===== src/rtl/cmul_scheduler.sv =====
// Complex multiply sequencer: drives one shared real multiplier with the four
// partial products of A*B and combines them into Re/Im behind valid/ready.
module cmul_scheduler #(
  parameter int N       = 16,
  parameter int Q       = 8,
  parameter int MUL_LAT = 1
) (
  input  logic         i_clk,
  input  logic         i_rst,
  input  logic         i_valid,
  output logic         o_ready,
  input  logic [N-1:0] i_ar,
  input  logic [N-1:0] i_ai,
  input  logic [N-1:0] i_br,
  input  logic [N-1:0] i_bi,
  output logic [N-1:0] o_mul_a,
  output logic [N-1:0] o_mul_b,
  input  logic [N-1:0] i_mul_c,
  output logic         o_valid,
  input  logic         i_ready,
  output logic [N-1:0] o_cr,
  output logic [N-1:0] o_ci
);

  if (MUL_LAT < 1 || MUL_LAT > 4 || Q >= N) begin : g_bad_param
    $error("cmul_scheduler: MUL_LAT must be 1..4 and Q below N");
  end

  typedef enum logic [1:0] {IDLE, ISSUE, DRAIN, OUT} state_t;

  state_t              state;
  logic signed [N-1:0] ar, ai, br, bi;
  logic [1:0]          k;
  logic [1:0]          cap;
  logic [MUL_LAT-1:0]  iss_sr;
  logic signed [N-1:0] prod [3];
  logic                capture;

  // iss_sr mirrors the multiplier pipeline: its tail marks a valid i_mul_c
  assign capture = iss_sr[MUL_LAT-1];

  function automatic logic signed [N-1:0] wrap_sub(input logic signed [N-1:0] a,
                                                   input logic signed [N-1:0] b);
    return a - b;
  endfunction

  function automatic logic signed [N-1:0] wrap_add(input logic signed [N-1:0] a,
                                                   input logic signed [N-1:0] b);
    return a + b;
  endfunction

  always_ff @(posedge i_clk) begin
    if (i_rst) begin
      state   <= IDLE;
      o_ready <= 1'b1;
      o_valid <= 1'b0;
      o_cr    <= '0;
      o_ci    <= '0;
      o_mul_a <= '0;
      o_mul_b <= '0;
      ar      <= '0;
      ai      <= '0;
      br      <= '0;
      bi      <= '0;
      k       <= '0;
      cap     <= '0;
      iss_sr  <= '0;
      for (int i = 0; i < 3; i++) prod[i] <= '0;
    end else begin
      iss_sr[0] <= (state == ISSUE);
      for (int i = 1; i < MUL_LAT; i++) iss_sr[i] <= iss_sr[i-1];

      if (capture) begin
        cap <= cap + 2'd1;
        if (cap != 2'd3) prod[cap] <= i_mul_c;
      end

      case (state)
        IDLE: begin
          if (i_valid) begin
            ar      <= i_ar;
            ai      <= i_ai;
            br      <= i_br;
            bi      <= i_bi;
            k       <= '0;
            cap     <= '0;
            o_mul_a <= i_ar;
            o_mul_b <= i_br;
            o_ready <= 1'b0;
            state   <= ISSUE;
          end
        end
        ISSUE: begin
          k <= k + 2'd1;
          case (k)
            2'd0: begin o_mul_a <= ai; o_mul_b <= bi; end
            2'd1: begin o_mul_a <= ar; o_mul_b <= bi; end
            2'd2: begin o_mul_a <= ai; o_mul_b <= br; end
            default: begin
              o_mul_a <= '0;
              o_mul_b <= '0;
              state   <= DRAIN;
            end
          endcase
        end
        DRAIN: begin
          // the fourth product is taken straight from the multiplier
          if (capture && cap == 2'd3) begin
            o_cr    <= wrap_sub(prod[0], prod[1]);
            o_ci    <= wrap_add(prod[2], i_mul_c);
            o_valid <= 1'b1;
            state   <= OUT;
          end
        end
        OUT: begin
          if (i_ready) begin
            o_valid <= 1'b0;
            o_ready <= 1'b1;
            state   <= IDLE;
          end
        end
        default: state <= IDLE;
      endcase
    end
  end

endmodule

===== config.mk =====
export PLATFORM = asap7
export DESIGN_NAME = cmul_scheduler
export DESIGN_NICKNAME = d
export VERILOG_FILES = /design/src/rtl/cmul_scheduler.sv
export SDC_FILE = /design/constraint.sdc
export NUM_CORES = 1
export LEC_CHECK = 0
export BUFFER_PORTS_ARGS = -buffer_cell BUFx3_ASAP7_75t_R
export CELL_PAD_IN_SITES_DETAIL_PLACEMENT = 0
export CELL_PAD_IN_SITES_GLOBAL_PLACEMENT = 1
export CORE_ASPECT_RATIO = 2
export CORE_UTILIZATION = 46
export CORNER = TC
export CTS_CLUSTER_SIZE = 20
export DETAILED_ROUTE_END_ITERATION = 10
export PLACE_DENSITY = 0.93
export RECOVER_POWER = 50
export SYNTH_ARGS = -nofsm -noshare
export SYNTH_HDL_FRONTEND = slang
export SYNTH_SLANG_ARGS = --single-unit

===== constraint.sdc =====
# times in ps, capacitances in fF
create_clock -name i_clk -period 380 [get_ports i_clk]
set_clock_uncertainty 20 [all_clocks]
set_input_delay 0 -clock i_clk [delete_from_list [all_inputs] [get_ports i_clk]]
set_output_delay 0 -clock i_clk [all_outputs]
set_load 3 [all_outputs]

===== asap7_excerpts/config.mk =====
# From asap7/config.mk (excerpt)
# A value set with ?= is a default, which the design's own settings replace.
export DONT_USE_CELLS          = *x1p*_ASAP7* *xp*_ASAP7*
export DONT_USE_CELLS          += SDF* ICG*
export MIN_ROUTING_LAYER       ?= M2
export MIN_CLK_ROUTING_LAYER   ?= M4
export MAX_ROUTING_LAYER       ?= M7

===== asap7_excerpts/tech.lef =====
# From asap7/lef/asap7_tech_1x_201209.lef (excerpt)
LAYER M2
  TYPE ROUTING ;
  DIRECTION HORIZONTAL ;
  WIDTH 0.018 ;
  PITCH 0.045 0.036 ;
END M2
LAYER M3
  TYPE ROUTING ;
  DIRECTION VERTICAL ;
  PITCH 0.036 ;
  WIDTH 0.018 ;
END M3
LAYER M4
  TYPE ROUTING ;
  DIRECTION HORIZONTAL ;
  PITCH 0.048 ;
  WIDTH 0.024 ;
END M4
LAYER M5
  TYPE ROUTING ;
  DIRECTION VERTICAL ;
  PITCH 0.048 ;
  WIDTH 0.024 ;
END M5
LAYER M6
  TYPE ROUTING ;
  DIRECTION HORIZONTAL ;
  PITCH 0.064 ;
  WIDTH 0.032 ;
END M6
LAYER M7
  TYPE ROUTING ;
  DIRECTION VERTICAL ;
  PITCH 0.064 ;
  WIDTH 0.032 ;
  TYPE ROUTING ;
  DIRECTION VERTICAL ;
END M7
# From asap7/lef/asap7sc7p5t_28_R_1x_220121a.lef (excerpt)
SITE asap7sc7p5t
  CLASS CORE ;
  SIZE 0.054 BY 0.270 ;
END asap7sc7p5t

===== asap7_excerpts/setRC.tcl =====
# From asap7/setRC.tcl (excerpt)
# Resistance in kohm and capacitance in fF, per um of wire. Final timing uses extracted values instead.
set_layer_rc -layer M2 -resistance 4.62311E-02 -capacitance 1.84542E-01
set_layer_rc -layer M3 -resistance 3.63251E-02 -capacitance 1.53955E-01
set_layer_rc -layer M4 -resistance 2.03083E-02 -capacitance 1.89434E-01
set_layer_rc -layer M5 -resistance 1.93005E-02 -capacitance 1.71593E-01
set_layer_rc -layer M6 -resistance 1.18619E-02 -capacitance 1.76146E-01
set_layer_rc -layer M7 -resistance 1.25311E-02 -capacitance 1.47030E-01
set_wire_rc -signal -resistance 3.23151E-02 -capacitance 1.73323E-01
set_wire_rc -clock -resistance 5.13971E-02 -capacitance 1.44549E-01

===== asap7_excerpts/cells.lib =====
/* An excerpt, not the whole library; the values are those that the flow read. Cells: for some kinds
   of gate, the type with the most instances after synthesis of run 1. It also covers part of the
   worst setup path after layout of run 1. Some of that path's arcs have their delay table, with
   only the index points near the path's slews and loads. Of an arc's conditions, only those that
   set its delay on the path are kept. Units and nominal conditions, the same in each file, are
   given once. Other cells, attributes and tables are omitted. */
/* asap7/lib/NLDM/asap7sc7p5t_AO_RVT_TT_nldm_211120.lib.gz */
library (asap7sc7p5t_AO_RVT_TT_nldm_211120) {
  delay_model : table_lookup;
  capacitive_load_unit (1,ff);
  leakage_power_unit : "1pW";
  time_unit : "1ps";
  voltage_unit : "1V";
  nom_temperature : 25;
  nom_voltage : 0.7;
  operating_conditions (PVT_0P7V_25C) {
    process : 1;
    temperature : 25;
    voltage : 0.7;
  }
  lu_table_template (delay_template_7x7_x1) {
    variable_1 : input_net_transition;
    variable_2 : total_output_net_capacitance;
  }
  cell (AO211x2_ASAP7_75t_R) {
    area : 0.23328;
    pin (Y) {
      direction : output;
      function : "(A1 * A2) + (B) + (C)";
      timing () {
        related_pin : "A2";
        timing_sense : positive_unate;
        timing_type : combinational;
        cell_rise (delay_template_7x7_x1) {
          index_1 ("5, 10, 20");
          index_2 ("2.88, 5.76");
          values ( \
            "30.6205, 37.248", \
            "31.7463, 38.4008", \
            "33.9826, 40.6225" \
          );
        }
      }
    }
    pin (A1) {
      direction : input;
      capacitance : 0.904652;
      rise_capacitance : 0.889725;
      fall_capacitance : 0.904652;
    }
    pin (A2) {
      direction : input;
      capacitance : 0.85239;
      rise_capacitance : 0.844793;
      fall_capacitance : 0.85239;
    }
    pin (B) {
      direction : input;
      capacitance : 0.820134;
      rise_capacitance : 0.806436;
      fall_capacitance : 0.820134;
    }
    pin (C) {
      direction : input;
      capacitance : 0.859869;
      rise_capacitance : 0.859869;
      fall_capacitance : 0.858046;
    }
  }
}
/* asap7/lib/NLDM/asap7sc7p5t_INVBUF_RVT_TT_nldm_220122.lib.gz */
library (asap7sc7p5t_INVBUF_RVT_TT_nldm_211120) {
  lu_table_template (delay_template_7x7_x1) {
    variable_1 : input_net_transition;
    variable_2 : total_output_net_capacitance;
  }
  cell (INVx1_ASAP7_75t_R) {
    area : 0.04374;
    leakage_power () {
      value : 51.1588;
    }
    pin (Y) {
      direction : output;
      function : "!A";
      timing () {
        related_pin : "A";
        timing_sense : negative_unate;
        timing_type : combinational;
        cell_rise (delay_template_7x7_x1) {
          index_1 ("10, 20, 40");
          index_2 ("0.72, 1.44, 2.88, 5.76, 11.52");
          values ( \
            "8.69936, 11.6159, 17.3129, 28.738, 51.4415", \
            "11.5932, 15.2686, 21.1646, 32.4575, 55.0418", \
            "15.6899, 20.6986, 28.2361, 39.9619, 62.513" \
          );
        }
      }
    }
    pin (A) {
      direction : input;
      capacitance : 0.619928;
      rise_capacitance : 0.619928;
      fall_capacitance : 0.619647;
    }
  }
}
/* asap7/lib/NLDM/asap7sc7p5t_OA_RVT_TT_nldm_211120.lib.gz */
library (asap7sc7p5t_OA_RVT_TT_nldm_211120) {
  cell (OA211x2_ASAP7_75t_R) {
    area : 0.11664;
    leakage_power () {
      value : 158.446;
    }
    pin (Y) {
      direction : output;
      function : "(A1 * B * C) + (A2 * B * C)";
    }
    pin (A1) {
      direction : input;
      capacitance : 0.488092;
      rise_capacitance : 0.483123;
      fall_capacitance : 0.488092;
    }
    pin (A2) {
      direction : input;
      capacitance : 0.516908;
      rise_capacitance : 0.516651;
      fall_capacitance : 0.516908;
    }
    pin (B) {
      direction : input;
      capacitance : 0.393812;
      rise_capacitance : 0.393812;
      fall_capacitance : 0.387549;
    }
    pin (C) {
      direction : input;
      capacitance : 0.404454;
      rise_capacitance : 0.404454;
      fall_capacitance : 0.395856;
    }
  }
}
/* asap7/lib/NLDM/asap7sc7p5t_SEQ_RVT_TT_nldm_220123.lib */
library (asap7sc7p5t_SEQ_RVT_TT_nldm_220123) {
  lu_table_template (delay_template_7x7) {
    variable_1 : input_net_transition;
    variable_2 : total_output_net_capacitance;
  }
  cell (DFFHQNx1_ASAP7_75t_R) {
    area : 0.2916;
    leakage_power () {
      value : 229.737;
    }
    pin (QN) {
      direction : output;
      function : "IQN";
      timing () {
        related_pin : "CLK";
        timing_sense : non_unate;
        timing_type : rising_edge;
        cell_fall (delay_template_7x7) {
          index_1 ("10, 20");
          index_2 ("0.72, 1.44");
          values ( \
            "47.1353, 52.3665", \
            "50.4067, 55.6394" \
          );
        }
      }
    }
    pin (CLK) {
      direction : input;
      capacitance : 0.474736;
      rise_capacitance : 0.474467;
      fall_capacitance : 0.474736;
    }
    pin (D) {
      direction : input;
      capacitance : 0.558822;
      rise_capacitance : 0.558822;
      fall_capacitance : 0.555706;
    }
    ff (IQN,IQNN) {
      clocked_on : "CLK";
      next_state : "!D";
    }
  }
}
/* asap7/lib/NLDM/asap7sc7p5t_SIMPLE_RVT_TT_nldm_211120.lib.gz */
library (asap7sc7p5t_SIMPLE_RVT_TT_nldm_211120) {
  lu_table_template (delay_template_7x7_x1) {
    variable_1 : input_net_transition;
    variable_2 : total_output_net_capacitance;
  }
  cell (AND4x2_ASAP7_75t_R) {
    area : 0.11664;
    pin (Y) {
      direction : output;
      function : "(A * B * C * D)";
      timing () {
        related_pin : "C";
        timing_sense : positive_unate;
        timing_type : combinational;
        cell_rise (delay_template_7x7_x1) {
          index_1 ("20, 40");
          index_2 ("2.88, 5.76, 11.52");
          values ( \
            "43.0265, 50.7215, 63.7453", \
            "46.535, 54.1687, 67.2168" \
          );
        }
      }
    }
    pin (A) {
      direction : input;
      capacitance : 0.594102;
      rise_capacitance : 0.593134;
      fall_capacitance : 0.594102;
    }
    pin (B) {
      direction : input;
      capacitance : 0.551155;
      rise_capacitance : 0.551155;
      fall_capacitance : 0.540222;
    }
    pin (C) {
      direction : input;
      capacitance : 0.548683;
      rise_capacitance : 0.548683;
      fall_capacitance : 0.536434;
    }
    pin (D) {
      direction : input;
      capacitance : 0.565816;
      rise_capacitance : 0.565816;
      fall_capacitance : 0.553128;
    }
  }
  cell (FAx1_ASAP7_75t_R) {
    area : 0.20412;
    pin (CON) {
      direction : output;
      function : "(!A * !B) + (!A * !CI) + (!B * !CI)";
      timing () {
        related_pin : "B";
        timing_sense : negative_unate;
        timing_type : combinational;
        when : "(A * !CI)";
        cell_fall (delay_template_7x7_x1) {
          index_1 ("10, 20");
          index_2 ("1.44, 2.88");
          values ( \
            "21.5257, 29.8683", \
            "24.7767, 33.1976" \
          );
        }
      }
    }
    pin (SN) {
      direction : output;
      function : "(A * B * !CI) + (A * !B * CI) + (!A * B * CI) + (!A * !B * !CI)";
    }
    pin (A) {
      direction : input;
      capacitance : 1.82696;
      rise_capacitance : 1.82329;
      fall_capacitance : 1.82696;
    }
    pin (B) {
      direction : input;
      capacitance : 1.99671;
      rise_capacitance : 1.99586;
      fall_capacitance : 1.99671;
    }
    pin (CI) {
      direction : input;
      capacitance : 1.49446;
      rise_capacitance : 1.4923;
      fall_capacitance : 1.49446;
    }
  }
  cell (NAND2x1_ASAP7_75t_R) {
    area : 0.08748;
    leakage_power () {
      value : 91.2355;
    }
    pin (Y) {
      direction : output;
      function : "(!A) + (!B)";
    }
    pin (A) {
      direction : input;
      capacitance : 0.990183;
      rise_capacitance : 0.990183;
      fall_capacitance : 0.953971;
    }
    pin (B) {
      direction : input;
      capacitance : 0.990331;
      rise_capacitance : 0.988843;
      fall_capacitance : 0.990331;
    }
  }
}

======== Yosys cells after proc, flatten, opt, wreduce, memory -nomap -nowiden ========
Memory sizes are Yosys's and may differ from the RTL's.
Cells that the tools add are included.
word-level totals
  register bits after elaboration ......... 137
  bits in writable memories ............... 48
  input port bits ......................... 84
  output and inout port bits .............. 66
  logic and storage cells ................. 77
  memories ................................ 1
operators by class
  add/sub/neg operators ................... 4
  eq/ne operators ......................... 11
  mux-type cells .......................... 31
  reductions and logical operators ........ 16
memories
  memory  words  bits a word  read ports  clocked after memory_dff  wr ports  line  RTL
  prod    3      16           3           0                         3         36    logic signed [N-1:0] prod [3];
operators by type and width
  cell                   number
  $pmux W16 S2           4
  $mux W16               3
  $mux W2                9
  $add A16 B16 Y16       1
  $reduce_or A16 Y1      1
  $sub A16 B16 Y16       1
  $mux W1                11
  $ne A2 B2 Y1 const B   5
  $eq A2 B2 Y1 const B   4
  $pmux W2 S4            1
  $reduce_and A2 Y1      3
  $reduce_and A3 Y1      2
  $reduce_bool A2 Y1     3
  $add A2 B1 Y2 const B  2
  $eq A2 B1 Y1 const B   2
  $logic_not A2 Y1       2
  $pmux W1 S2            2
  $pmux W2 S2            1
  $reduce_and A4 Y1      1
  $reduce_or A2 Y1       2
  $reduce_or A3 Y1       1
  $logic_and A1 B1 Y1    1

======== Depth between registers and ports, before layout ========
Gate-level depths: netlist of run 1.
  depth in word-level cells ............... 7
  gate-level depth with buffers ........... 10
  depth with buffers taken out ............ 10

======== Least setup slack after synthesis of run 1 ========
Ideal clock, no wire load.
  kind .................................... register to register
  start ................................... memory prod[2][0]
  end ..................................... register o_ci[12]
  library setup time ...................... 20.4 ps
  arrival time ............................ 303.4 ps
  required time ........................... 339.6 ps
  path slack .............................. 36.2 ps
  cell stages (with the launch flop) ...... 11
  buffers on the path ..................... 0
  clock period less this slack ............ 343.8 ps
  cells stage by stage .................... DFFHQNx1 INVx1 AND2x2 FAx1 INVx1 MAJx2 AO211x2 AND4x2 OA211x2 OA211x2 AO32x1
RTL lines
  what                  line  RTL
  from (decl)           36
  to (signal assigned)  110   o_ci <= wrap_add(prod[2], i_mul_c);
  to (decl)             22    output logic [N-1:0] o_ci

======== Use of the excerpt's cells after synthesis of run 1 ========
cells by type
  cell type         number  total area (um^2)
  DFFHQNx1          185     53.946
  INVx1             143     6.255
  OA211x2           98      11.431
  NAND2x1           81      7.086
  AO211x2           3       0.700
  FAx1              2       0.408
  AND4x2            1       0.117
  other types (30)  562     60.507
  total             1,075   140.449

======== Slew, load and delay along the final worst setup path of run 1 ========
Loads are pin plus wire capacitance. Wire resistance can move a delay away from a plain table lookup.
start of the path
  kind .................................... register to register
  launch clock arrival .................... 80.7 ps
arcs
  cell type  arc        edge in and out  input wire delay (ps)  input transition (ps)  fanout  load (fF)  arc delay (ps)
  DFFHQNx1   CLK -> QN  rise -> fall     0.0                    13.0                   1       0.64       47.6
  INVx1      A -> Y     fall -> rise     0.0                    17.6                   4       2.89       20.2
  AND2x2     B -> Y     rise -> rise     0.2                    29.6                   2       2.82       29.9
  FAx1       B -> CON   rise -> fall     0.2                    18.2                   2       1.75       25.9
  INVx1      A -> Y     fall -> rise     0.1                    35.2                   1       1.04       16.8
  MAJx2      C -> Y     rise -> rise     0.0                    18.6                   2       2.17       28.3
  AO211x2    A2 -> Y    rise -> rise     0.2                    16.5                   3       3.52       34.3
  AND4x2     C -> Y     rise -> rise     1.0                    23.0                   3       2.91       43.4
  OA211x2    A1 -> Y    rise -> rise     0.4                    23.8                   2       1.76       32.4
  OA211x2    A1 -> Y    rise -> rise     0.2                    15.8                   1       0.51       26.5
  AO32x1     B2 -> Y    rise -> rise     0.0                    12.1                   1       0.60       23.6
at the end point
  arrival time ............................ 412.1 ps
  required time ........................... 425.4 ps
  path slack .............................. 13.3 ps

==> impl_metrics.py, run 1 <==
metrics = {
    "timing": {
        "worst-slew-pin-transition_ps": 173,
        "slew_headroom_pct": 45.8,
        "fmax_ghz": 2.73,
        "fin_crit_ps": 367,
        "finalMaxSlewViolations": 0,
        "fin_crit_sh_pct": 96.5,
        "rsz0062_at_grt": "no",
        "finalHoldViolCount": 0,
        "setup_violations": 0,
        "tns_ps": 0,
    },
    "power_and_ir_drop": {
        "power_leakage_nw": 177,
        "switching_share_pct": 25.2,
        "seq_power_share_pct": 39.8,
        "switchingPower_w": 0.000412,
        "power_w": 0.00163,
        "internal-power_w": 0.00122,
        "p_per_area_nw_per_um2": 8560,
        "peakVddDrop_mv": 4.13,
        "pwr-share-comb_pct": 21.8,
        "pwr-share-clk_pct": 38.3,
    },
    "final_layout": {
        "n_antenna_cell": 0,
        "nets": 1674,
        "final_cell_mix": "BUFx2 (473), DFFHQNx1 (185), INVx1 (143)",
        "layout-drive-gt1-share_pct": 57.0,
        "area_growth_pct": 35.8,
        "final_common_cell": "BUFx2",
    },
    "worst_setup_path": {
        "r2r_start": "prod[2][0]$_SDFFCE_PN0P_",
        "reg2regPathDepth": 10,
        "worstPathMaxFanout": 4,
        "end_kind": "register",
        "start_kind": "register",
        "reg2reg_slack_ps": 13,
        "critPathKind": "reg2reg",
        "worstPathRequired_ps": 425,
        "r2r-end": "o_ci[12]$_SDFFE_PP0P_",
        "arrival_ps": 412,
    },
    "global_routing": {
        "grt_pass1_vias": 11008,
        "grt_max_degree": 75,
        "grt_usage_pct": 10.8,
        "overflow": 0,
        "grt_pass1_wl_um": 5290,
    },
    "cts": {
        "clock-sinks": 185,
        "clkTransAtPathRegs_ps": 13,
        "cts_made_buffers": 17,
        "cts_root_buf": "BUFx8",
        "clock_path_buffers": 2,
        "cts_tree": "built",
        "htree_num_levels": 4,
        "clkLatencyLatePin_ps": 80,
    },
    "placed_design": {
        "io_buffers": 149,
        "dp_hpwl_um": 2320,
        "gp_congestion": 0.547,
    },
    "drt": {
        "wl_per_cell_um": 2.02,
        "viasPerCell": 6.70,
        "ant_nets": 0,
        "drc": 0,
        "dr.pass1.iters": 5,
        "vias": 11926,
        "dr.first_iter.drc_count": 332,
        "wirelength_um": 3600,
    },
    "floorplanning": {
        "die_x_um": 14.4,
        "core_um2": 303,
        "die_area_um2": 383,
        "start_util_pct": 46.4,
        "pin_count": 150,
        "row_count": 91,
        "die_y_um": 26.7,
    },
    "synth": {
        "synth_ff_type": "DFFHQNx1",
        "synth_cell_type_count": 37,
        "synthArstFlopShare_pct": 0,
        "synth_warnings": 1,
        "syn_nets": 1161,
        "syn_area_um2": 140,
        "syn_inst": 1075,
        "yosysSeqAreaShare_pct": 38.4,
        "synth_seq_cells": 185,
        "avgSynthCellArea_um2": 0.131,
    },
    "worst_hold_path": {
        "hold_start": "i_br[5]",
        "hold_path_class": "in2reg",
        "hold_end": "br[5]$_SDFFE_PP0P_",
        "min_path_cells": 6,
    },
    "run": {
        "maxCapViolations": 0,
    },
    "outcome": {
        "status": "complete, no violations",
    },
}
routing by layer:
layer / wire (um) / up-vias / global-route usage, %
M3: 2070 / 608 / 26.3
M7: 0 / - / 0
M5: 121 / 0 / 3.40
M4: 257 / 117 / 2.75
M2: 1150 / 6470 / 19.4
M6: 0 / 0 / 0
M1: - / 4731 / -
cell usage after synthesis (9+ instances only):
cell type    n  area, um2
AND2x2      32       2.80
AO221x1     39       5.69
OR2x2       16       1.40
INVx1      143       6.25
NAND2x1     81       7.09
XOR2x2      13       2.08
OAI21x1     41       4.78
OA21x2      87       8.88
DFFHQNx1   185       53.9
AND3x1      14       1.22
XNOR2x2     30       4.81
AO22x1      25       3.28
AO21x1      28       2.45
OA22x2      17       2.48
NOR2x1      48       4.20
OR4x1        9      0.919
OR3x1       38       3.32
OA211x2     98       11.4
BUFx2       69       5.03
stage by stage:
| step | hold WS, ps | utilization, % | setup WS, ps | std cells | instance area [um2] |
|---|---|---|---|---|---|
| floorplan | -12.9 | - | 36.2 | 1075 | 140 |
| global placement | 9.47 | 51.4 | 17.0 | 1352 | 155 |
| detailed placement | 9.35 | 51.4 | 15.3 | 1352 | 155 |
| CTS | -69.2 | 60.5 | 13.8 | 1660 | 183 |
| global route | -0.528 | 63.0 | 3.15 | 1781 | 191 |
| finish | 2.50 | 63.0 | 13.3 | 1781 | 191 |
logic make-up after synthesis:
logic type | after synthesis | synth area share, %
compound gates | 361 | 30.4
xor+xnor | 49 | 5.66
fa+ha+maj | 10 | 1.04
buf+inv | 221 | 8.51
flops | 185 | 38.4
simple gates | 249 | 16.0
critical path: stages, from the launching register on:
cell,delay (ps)
DFFHQNx1,48
INVx1,20
AND2x2,30
FAx1,26
INVx1,17
MAJx2,28
AO211x2,34
AND4x2,43
OA211x2,32
OA211x2,27
AO32x1,24
how the worst max path moves through the flow:
stage                                   from                    end  slack, ps  depth (start not counted)
floorplan           prod[2][0]$_SDFFCE_PN0P_  o_ci[12]$_SDFFE_PP0P_         36                         10
global route        prod[2][0]$_SDFFCE_PN0P_  o_ci[12]$_SDFFE_PP0P_          3                         10
global placement    prod[2][0]$_SDFFCE_PN0P_  o_ci[12]$_SDFFE_PP0P_         17                         10
CTS                 prod[2][0]$_SDFFCE_PN0P_  o_ci[12]$_SDFFE_PP0P_         14                         10
finish              prod[2][0]$_SDFFCE_PN0P_  o_ci[12]$_SDFFE_PP0P_         13                         10
detailed placement  prod[2][0]$_SDFFCE_PN0P_  o_ci[12]$_SDFFE_PP0P_         15                         10
state kept, by name (all words and copies together), names as in the netlist:
signal   flops
o_mul_a     16
o_valid      1
state        2
prod        48
o_ready      1
o_cr        16
br          16
ai          16
o_ci        16
o_mul_b     16
bi          16
k            2
ar          16
capture      1
cap          2
layout make-up:
class | count | area [um2]
repair buffers | 568 | 43.1
fillers | 1522 | 112
inverters | 147 | 6.49
clock inverters | 3 | 0.248
flip-flops and latches | 185 | 53.9
multi-input cells | 669 | 74.5
well taps | 182 | 5.31
clock buffers | 27 | 7.10
power by group through the flow:
stage / clock [W] / sequential [W] / combinational [W]
after floorplan: 0 / 0.000662 / 0.000225
after global placement: 0 / 0.000666 / 0.000280
after detailed placement: 0 / 0.000666 / 0.000282
after CTS: 0.000632 / 0.000650 / 0.000335
after global routing: 0.000648 / 0.000652 / 0.000370
final: 0.000625 / 0.000650 / 0.000357
timing repair:
item                      CTS  global route
hold buffers              278           121
setup buffers               0             0
gates resized for setup     0             0
hold endpoints to repair  170           103
No activity file was read; power rests on OpenSTA's default activity.
==> run 2: changes to the inputs <==
--- a/config.mk
+++ b/config.mk
@@ -13,7 +13,7 @@
 export CORNER = TC
 export CTS_CLUSTER_SIZE = 20
 export DETAILED_ROUTE_END_ITERATION = 10
-export PLACE_DENSITY = 0.93
+export PLACE_DENSITY_LB_ADDON = 0.1
 export RECOVER_POWER = 50
 export SYNTH_ARGS = -nofsm -noshare
 export SYNTH_HDL_FRONTEND = slang
==> run 2 against run 1 <==
  * Largest cell class unchanged
  * Clock-buffer cell count is 5 lower
  * Design area increased by 0.37%
  * Die area unchanged
  * Via count is 2.8% lower
  * Setup slack gained 8.1 ps
  * Combinational power about the same
  * First-iteration DRC count down 27%
==> impl_metrics.py, run 2 (synthesis gave the netlist of run 1 again) <==
metrics = {
    "outcome": {
        "status": "complete, no violations",
    },
    "drt": {
        "dr.first_iter.drc_count": 244,
        "wl_m3_um": 1970,
        "drc": 0,
        "wirelength_um": 3500,
        "ant_nets": 0,
        "viasPerCell": 6.47,
        "vias": 11595,
        "m2_length_um": 1200,
        "wl_per_cell_um": 1.95,
        "dr.pass1.iters": 4,
        "wl_m4_um": 231,
    },
    "final_layout": {
        "n_antenna_cell": 0,
        "final_cell_mix": "BUFx2 (484), DFFHQNx1 (185), INVx1 (142)",
        "final_common_cell": "BUFx2",
        "layout-drive-gt1-share_pct": 57.4,
        "nets": 1683,
        "area_growth_pct": 36.3,
        "top_register": "prod",
        "nFillCells": 1671,
        "largest_reg_flops": 48,
    },
    "power_and_ir_drop": {
        "seq_power_share_pct": 39.8,
        "p_per_area_nw_per_um2": 8510,
        "peakVddDrop_mv": 4.20,
        "switchingPower_w": 0.000433,
        "switching_share_pct": 26.6,
        "power_leakage_nw": 178,
        "pwr-share-comb_pct": 21.8,
        "internal-power_w": 0.00120,
        "pwr-share-clk_pct": 38.3,
    },
    "timing": {
        "finalMaxSlewViolations": 0,
        "rsz0062_at_grt": "no",
        "fmax_ghz": 2.79,
        "fin_crit_sh_pct": 94.4,
        "slew_headroom_pct": 41.8,
        "worst-slew-pin-transition_ps": 186,
        "fin_crit_ps": 359,
        "finalHoldViolCount": 0,
        "tns_ps": 0,
        "layout_setup_ws_ps": 21.4,
        "setup_violations": 0,
    },
    "worst_setup_path": {
        "critPathKind": "reg2reg",
        "path_delay_family": "buffers and inverters",
        "crit_buf_inv": 3,
        "arrival_ps": 412,
        "max_stage_delay_ps": 68,
        "worstPathMaxFanout": 55,
        "worstPathRequired_ps": 434,
        "path_cells": "BUFx2, NAND3x1, BUFx10, NAND2x1, OA211x2, BUFx2",
        "crit_top_cell": "BUFx2",
        "start_kind": "register",
        "end_kind": "register",
        "crit_slowest_cell": "BUFx2",
    },
    "cts": {
        "clock_path_buffers": 2,
        "postCtsSetupRepairBufs": 0,
        "clock-sinks": 185,
        "cts_root_buf": "BUFx8",
        "cts_resized": 0,
        "cts_tree": "built",
        "cts_made_buffers": 17,
        "htree_num_levels": 4,
        "clkLatencyLatePin_ps": 81,
        "clkTransAtPathRegs_ps": 14,
    },
    "global_routing": {
        "grt_pass1_wl_um": 5300,
        "overflow": 0,
        "grt_max_degree": 56,
        "grt_pass1_vias": 10823,
        "grt_usage_pct": 10.8,
    },
    "worst_hold_path": {
        "hold_path_class": "in2reg",
    },
    "placed_design": {
        "dp_hpwl_um": 2270,
        "io_buffers": 149,
        "dp_slack_ps": 16.0,
        "gp_congestion": 0.537,
    },
    "floorplanning": {
        "die_y_um": 26.7,
        "core_um2": 303,
        "start_util_pct": 46.4,
        "die_area_um2": 383,
        "die_x_um": 14.4,
        "row_count": 91,
        "pin_count": 150,
    },
    "run": {
        "maxCapViolations": 0,
    },
}
[run 2: cell count changes in the layout (fill, tap and decap cells not counted)]
cell,before,now
BUFx10,6,4
BUFx2,473,484
BUFx3,95,90
INVx1,143,142
INVx2,4,5
INVx3,2,4
INVx6,0,5
[run 2: path summary, 6_finish.rpt]
kind                          from                    end  slack, ps  cells past startpoint
min                        i_ready  state[1]$_SDFFE_PP0P_        0.6                      7
min reg2reg  o_cr[10]$_SDFFE_PP0P_  o_cr[10]$_SDFFE_PP0P_         44                      2
max reg2reg  state[0]$_SDFFE_PP0P_     bi[5]$_SDFFE_PP0P_         21                      6
max          state[0]$_SDFFE_PP0P_     bi[5]$_SDFFE_PP0P_         21                      6
[run 2: tightest hold or removal path: cells and delay by family]
| family | cells | cell delay [ps] |
|---|---|---|
| compound gates | 1 | 18 |
| simple gates | 1 | 12 |
| buf+inv | 5 | 83 |
[run 2: stage by stage]
stage               utilization (%)  hold slack [ps]  cells  total power [W]  area, um2
finish                         63.3            0.559   1792          0.00163        191
detailed placement             51.4             8.45   1353         0.000949        156
floorplan                         -            -12.9   1075         0.000887        140
global placement               51.4             7.73   1353         0.000948        156
CTS                            60.6            -68.6   1665          0.00161        183
global route                   63.3           -0.494   1792          0.00167        191
[run 2: repair_timing]
item,in CTS,in global routing
hold buffers,280,127
endpoints found under the setup margin,0,0
hold endpoints to repair,167,102
[run 2: routing by layer]
| layer | track usage, % | vias to the layer above | share of wire [%] |
|---|---|---|---|
| M1 | - | 4749 | - |
| M2 | 20.7 | 6193 | 34 |
| M3 | 25.7 | 550 | 56 |
| M4 | 2.28 | 103 | 6.6 |
| M5 | 3.17 | 0 | 2.9 |
| M6 | 0 | 0 | 0 |
| M7 | 0 | - | 0 |
[run 2: area by class of cell]
| cell class | instances | area [um2] | area share (%) |
|---|---|---|---|
| clock buffers | 22 | 6.34 | 3.31 |
| clock inverters | 10 | 0.977 | 0.510 |
| inverters | 147 | 6.50 | 3.40 |
| multi-input cells | 669 | 74.5 | 38.9 |
| flip-flops and latches | 185 | 53.9 | 28.2 |
| well taps | 182 | 5.31 | 2.77 |
| repair buffers | 577 | 43.8 | 22.9 |
[run 2: power groups by stage]
stage	clock, W	sequential [W]	combinational (W)
after floorplan	0	0.000662	0.000225
final	0.000624	0.000649	0.000356
after detailed placement	0	0.000665	0.000284
after CTS	0.000629	0.000649	0.000337
after global placement	0	0.000665	0.000283
after global routing	0.000646	0.000650	0.000372
==> run 3: changes to the inputs <==
==> constraint.sdc (replaced) <==
# times in ps, capacitances in fF
create_clock -name i_clk -period 390 [get_ports i_clk]
set_clock_uncertainty 20 [all_clocks]
set_input_delay 0 -clock i_clk [delete_from_list [all_inputs] [get_ports i_clk]]
set_output_delay 0 -clock i_clk [all_outputs]
set_load 3 [all_outputs]
==> run 3 against run 2 <==
  * The flow now finishes with violations (hold timing)
  * Final cell count down 0.17%
  * Routed wire length decreased by 0.66%
  * Critical path depth up 4
  * Combinational power shrank 2%
  * First-iteration DRC count rose by 13%
  * Setup slack gained 4.4 ps
  * Via count hardly changed
  * Clock power about the same
  * Flip-flop and latch count unchanged
  * Clock-buffer cell count rose by 4
==> impl_metrics.py, run 3 (synthesis gave the netlist of run 1 again) <==
metrics = {
    "drt": {
        "dr.pass1.iters": 4,
        "dr.first_iter.drc_count": 276,
        "wl_m3_um": 1950,
        "ant_nets": 0,
        "vias": 11604,
        "viasPerCell": 6.49,
        "wl_m4_um": 219,
        "m2_length_um": 1220,
        "wirelength_um": 3480,
        "drc": 0,
        "wl_per_cell_um": 1.94,
    },
    "floorplanning": {
        "die_y_um": 26.7,
        "start_util_pct": 46.4,
        "row_count": 91,
        "pin_count": 150,
        "core_um2": 303,
        "die_x_um": 14.4,
        "die_area_um2": 383,
    },
    "cts": {
        "cts_tree": "built",
        "htree_num_levels": 4,
        "hold_buffers": 278,
        "cts_resized": 0,
        "clock-sinks": 185,
        "clock_path_buffers": 2,
        "clkTransAtPathRegs_ps": 14,
        "cts_made_buffers": 17,
        "postCtsSetupRepairBufs": 0,
        "clkLatencyLatePin_ps": 81,
        "cts_root_buf": "BUFx8",
    },
    "global_routing": {
        "overflow": 0,
        "grt_pass1_wl_um": 5310,
        "grt_pass1_vias": 10760,
        "grt_max_degree": 71,
        "grt_usage_pct": 10.8,
    },
    "timing": {
        "setup_violations": 0,
        "rsz0062_at_grt": "no",
        "finalHoldViolCount": 1,
        "whs_ps": -0.218,
        "fmax_ghz": 2.75,
        "worst-slew-pin-transition_ps": 213,
        "fin_crit_sh_pct": 93.4,
        "tns_ps": 0,
        "finalMaxSlewViolations": 0,
        "fin_crit_ps": 364,
        "slew_headroom_pct": 33.3,
    },
    "worst_setup_path": {
        "crit_buf_inv": 2,
        "start_kind": "register",
        "worstPathMaxFanout": 4,
        "end_kind": "register",
        "arrival_ps": 409,
        "max_stage_delay_ps": 48,
        "worstPathRequired_ps": 435,
        "crit_slowest_cell": "DFFHQNx1",
        "critPathKind": "reg2reg",
        "r2r_start": "prod[2][0]$_SDFFCE_PN0P_",
        "startpoint": "prod[2][0]$_SDFFCE_PN0P_",
        "path_delay_family": "compound AO/OA/AOI/OAI gates",
        "reg2reg_slack_ps": 26,
        "path_cells": "INVx1, AND2x2, FAx1, INVx1, MAJx2, AO211x2, AND4x2, OA211x2, OA211x2, AO32x1",
    },
    "power_and_ir_drop": {
        "p_per_area_nw_per_um2": 8400,
        "power_leakage_nw": 178,
        "peakVddDrop_mv": 3.72,
        "power_w": 0.00161,
    },
    "placed_design": {
        "dp_cells": 1351,
        "io_buffers": 149,
        "dp_hpwl_um": 2270,
        "gp_congestion": 0.531,
    },
    "final_layout": {
        "final_common_cell": "BUFx2",
        "nets": 1680,
        "nFillCells": 1720,
        "n_antenna_cell": 0,
        "finalNonFillerCells": 1789,
        "final_cell_mix": "BUFx2 (481), DFFHQNx1 (185), INVx1 (144)",
        "utilization_pct": 63.3,
        "layout-drive-gt1-share_pct": 57.2,
        "largest_reg_flops": 48,
        "area_growth_pct": 36.3,
        "top_register": "prod",
    },
    "outcome": {
        "violations": "hold timing",
        "status": "finished, violations left",
    },
    "worst_hold_path": {
        "hold_start": "i_ready",
        "hold_path_class": "in2reg",
    },
    "run": {
        "maxCapViolations": 0,
    },
}
-- run 3: power by group --
part | switching, W | internal [W]
clock network | 0.000239 | 0.000389
registers | 0.0000233 | 0.000609
logic | 0.000149 | 0.000199
-- run 3: final timing paths --
path                           endpoint  depth (start not counted)
setup / recovery  o_ci[12]$_SDFFE_PP0P_                         10
hold / removal    state[1]$_SDFFE_PP0P_                          7
setup reg to reg  o_ci[12]$_SDFFE_PP0P_                         10
hold reg to reg    o_cr[8]$_SDFFE_PP0P_                          2
-- run 3: worst register-to-register path, stage delays in order, from the launching register on --
cell and delay, ps:
DFFHQNx1 48, INVx1 19, AND2x2 29, FAx1 27
INVx1 17, MAJx2 29, AO211x2 32, AND4x2 43
OA211x2 33, OA211x2 26, AO32x1 25
-- run 3: metal layers --
layer  GRT usage, %  part of all wire (%)  vias to the layer above
M7                0                     0                        -
M3             25.0                    56                      488
M2             21.3                    35                     6285
M1                -                     -                     4744
M4             2.32                   6.3                       87
M5             3.05                   2.7                        0
M6                0                     0                        0
-- run 3: area by class of cell --
class / count / area (um2) / share of cell area [%]
clock buffers: 26 / 7.09 / 3.70
clock inverters: 6 / 0.539 / 0.282
inverters: 147 / 6.47 / 3.38
multi-input cells: 669 / 74.5 / 38.9
flip-flops and latches: 185 / 53.9 / 28.2
well taps: 182 / 5.31 / 2.77
repair buffers: 574 / 43.6 / 22.8
-- run 3: per-stage QoR --
step           hold slack (ps)  cell area [um2]  setup WS, ps
2_1_floorplan            -12.9              140          46.2
3_3_place_gp              7.76              155          25.1
3_5_place_dp              8.40              155          22.5
4_1_cts                  -67.9              183          22.3
5_1_grt                 -0.329              191          9.04
6_report                -0.218              191          25.8
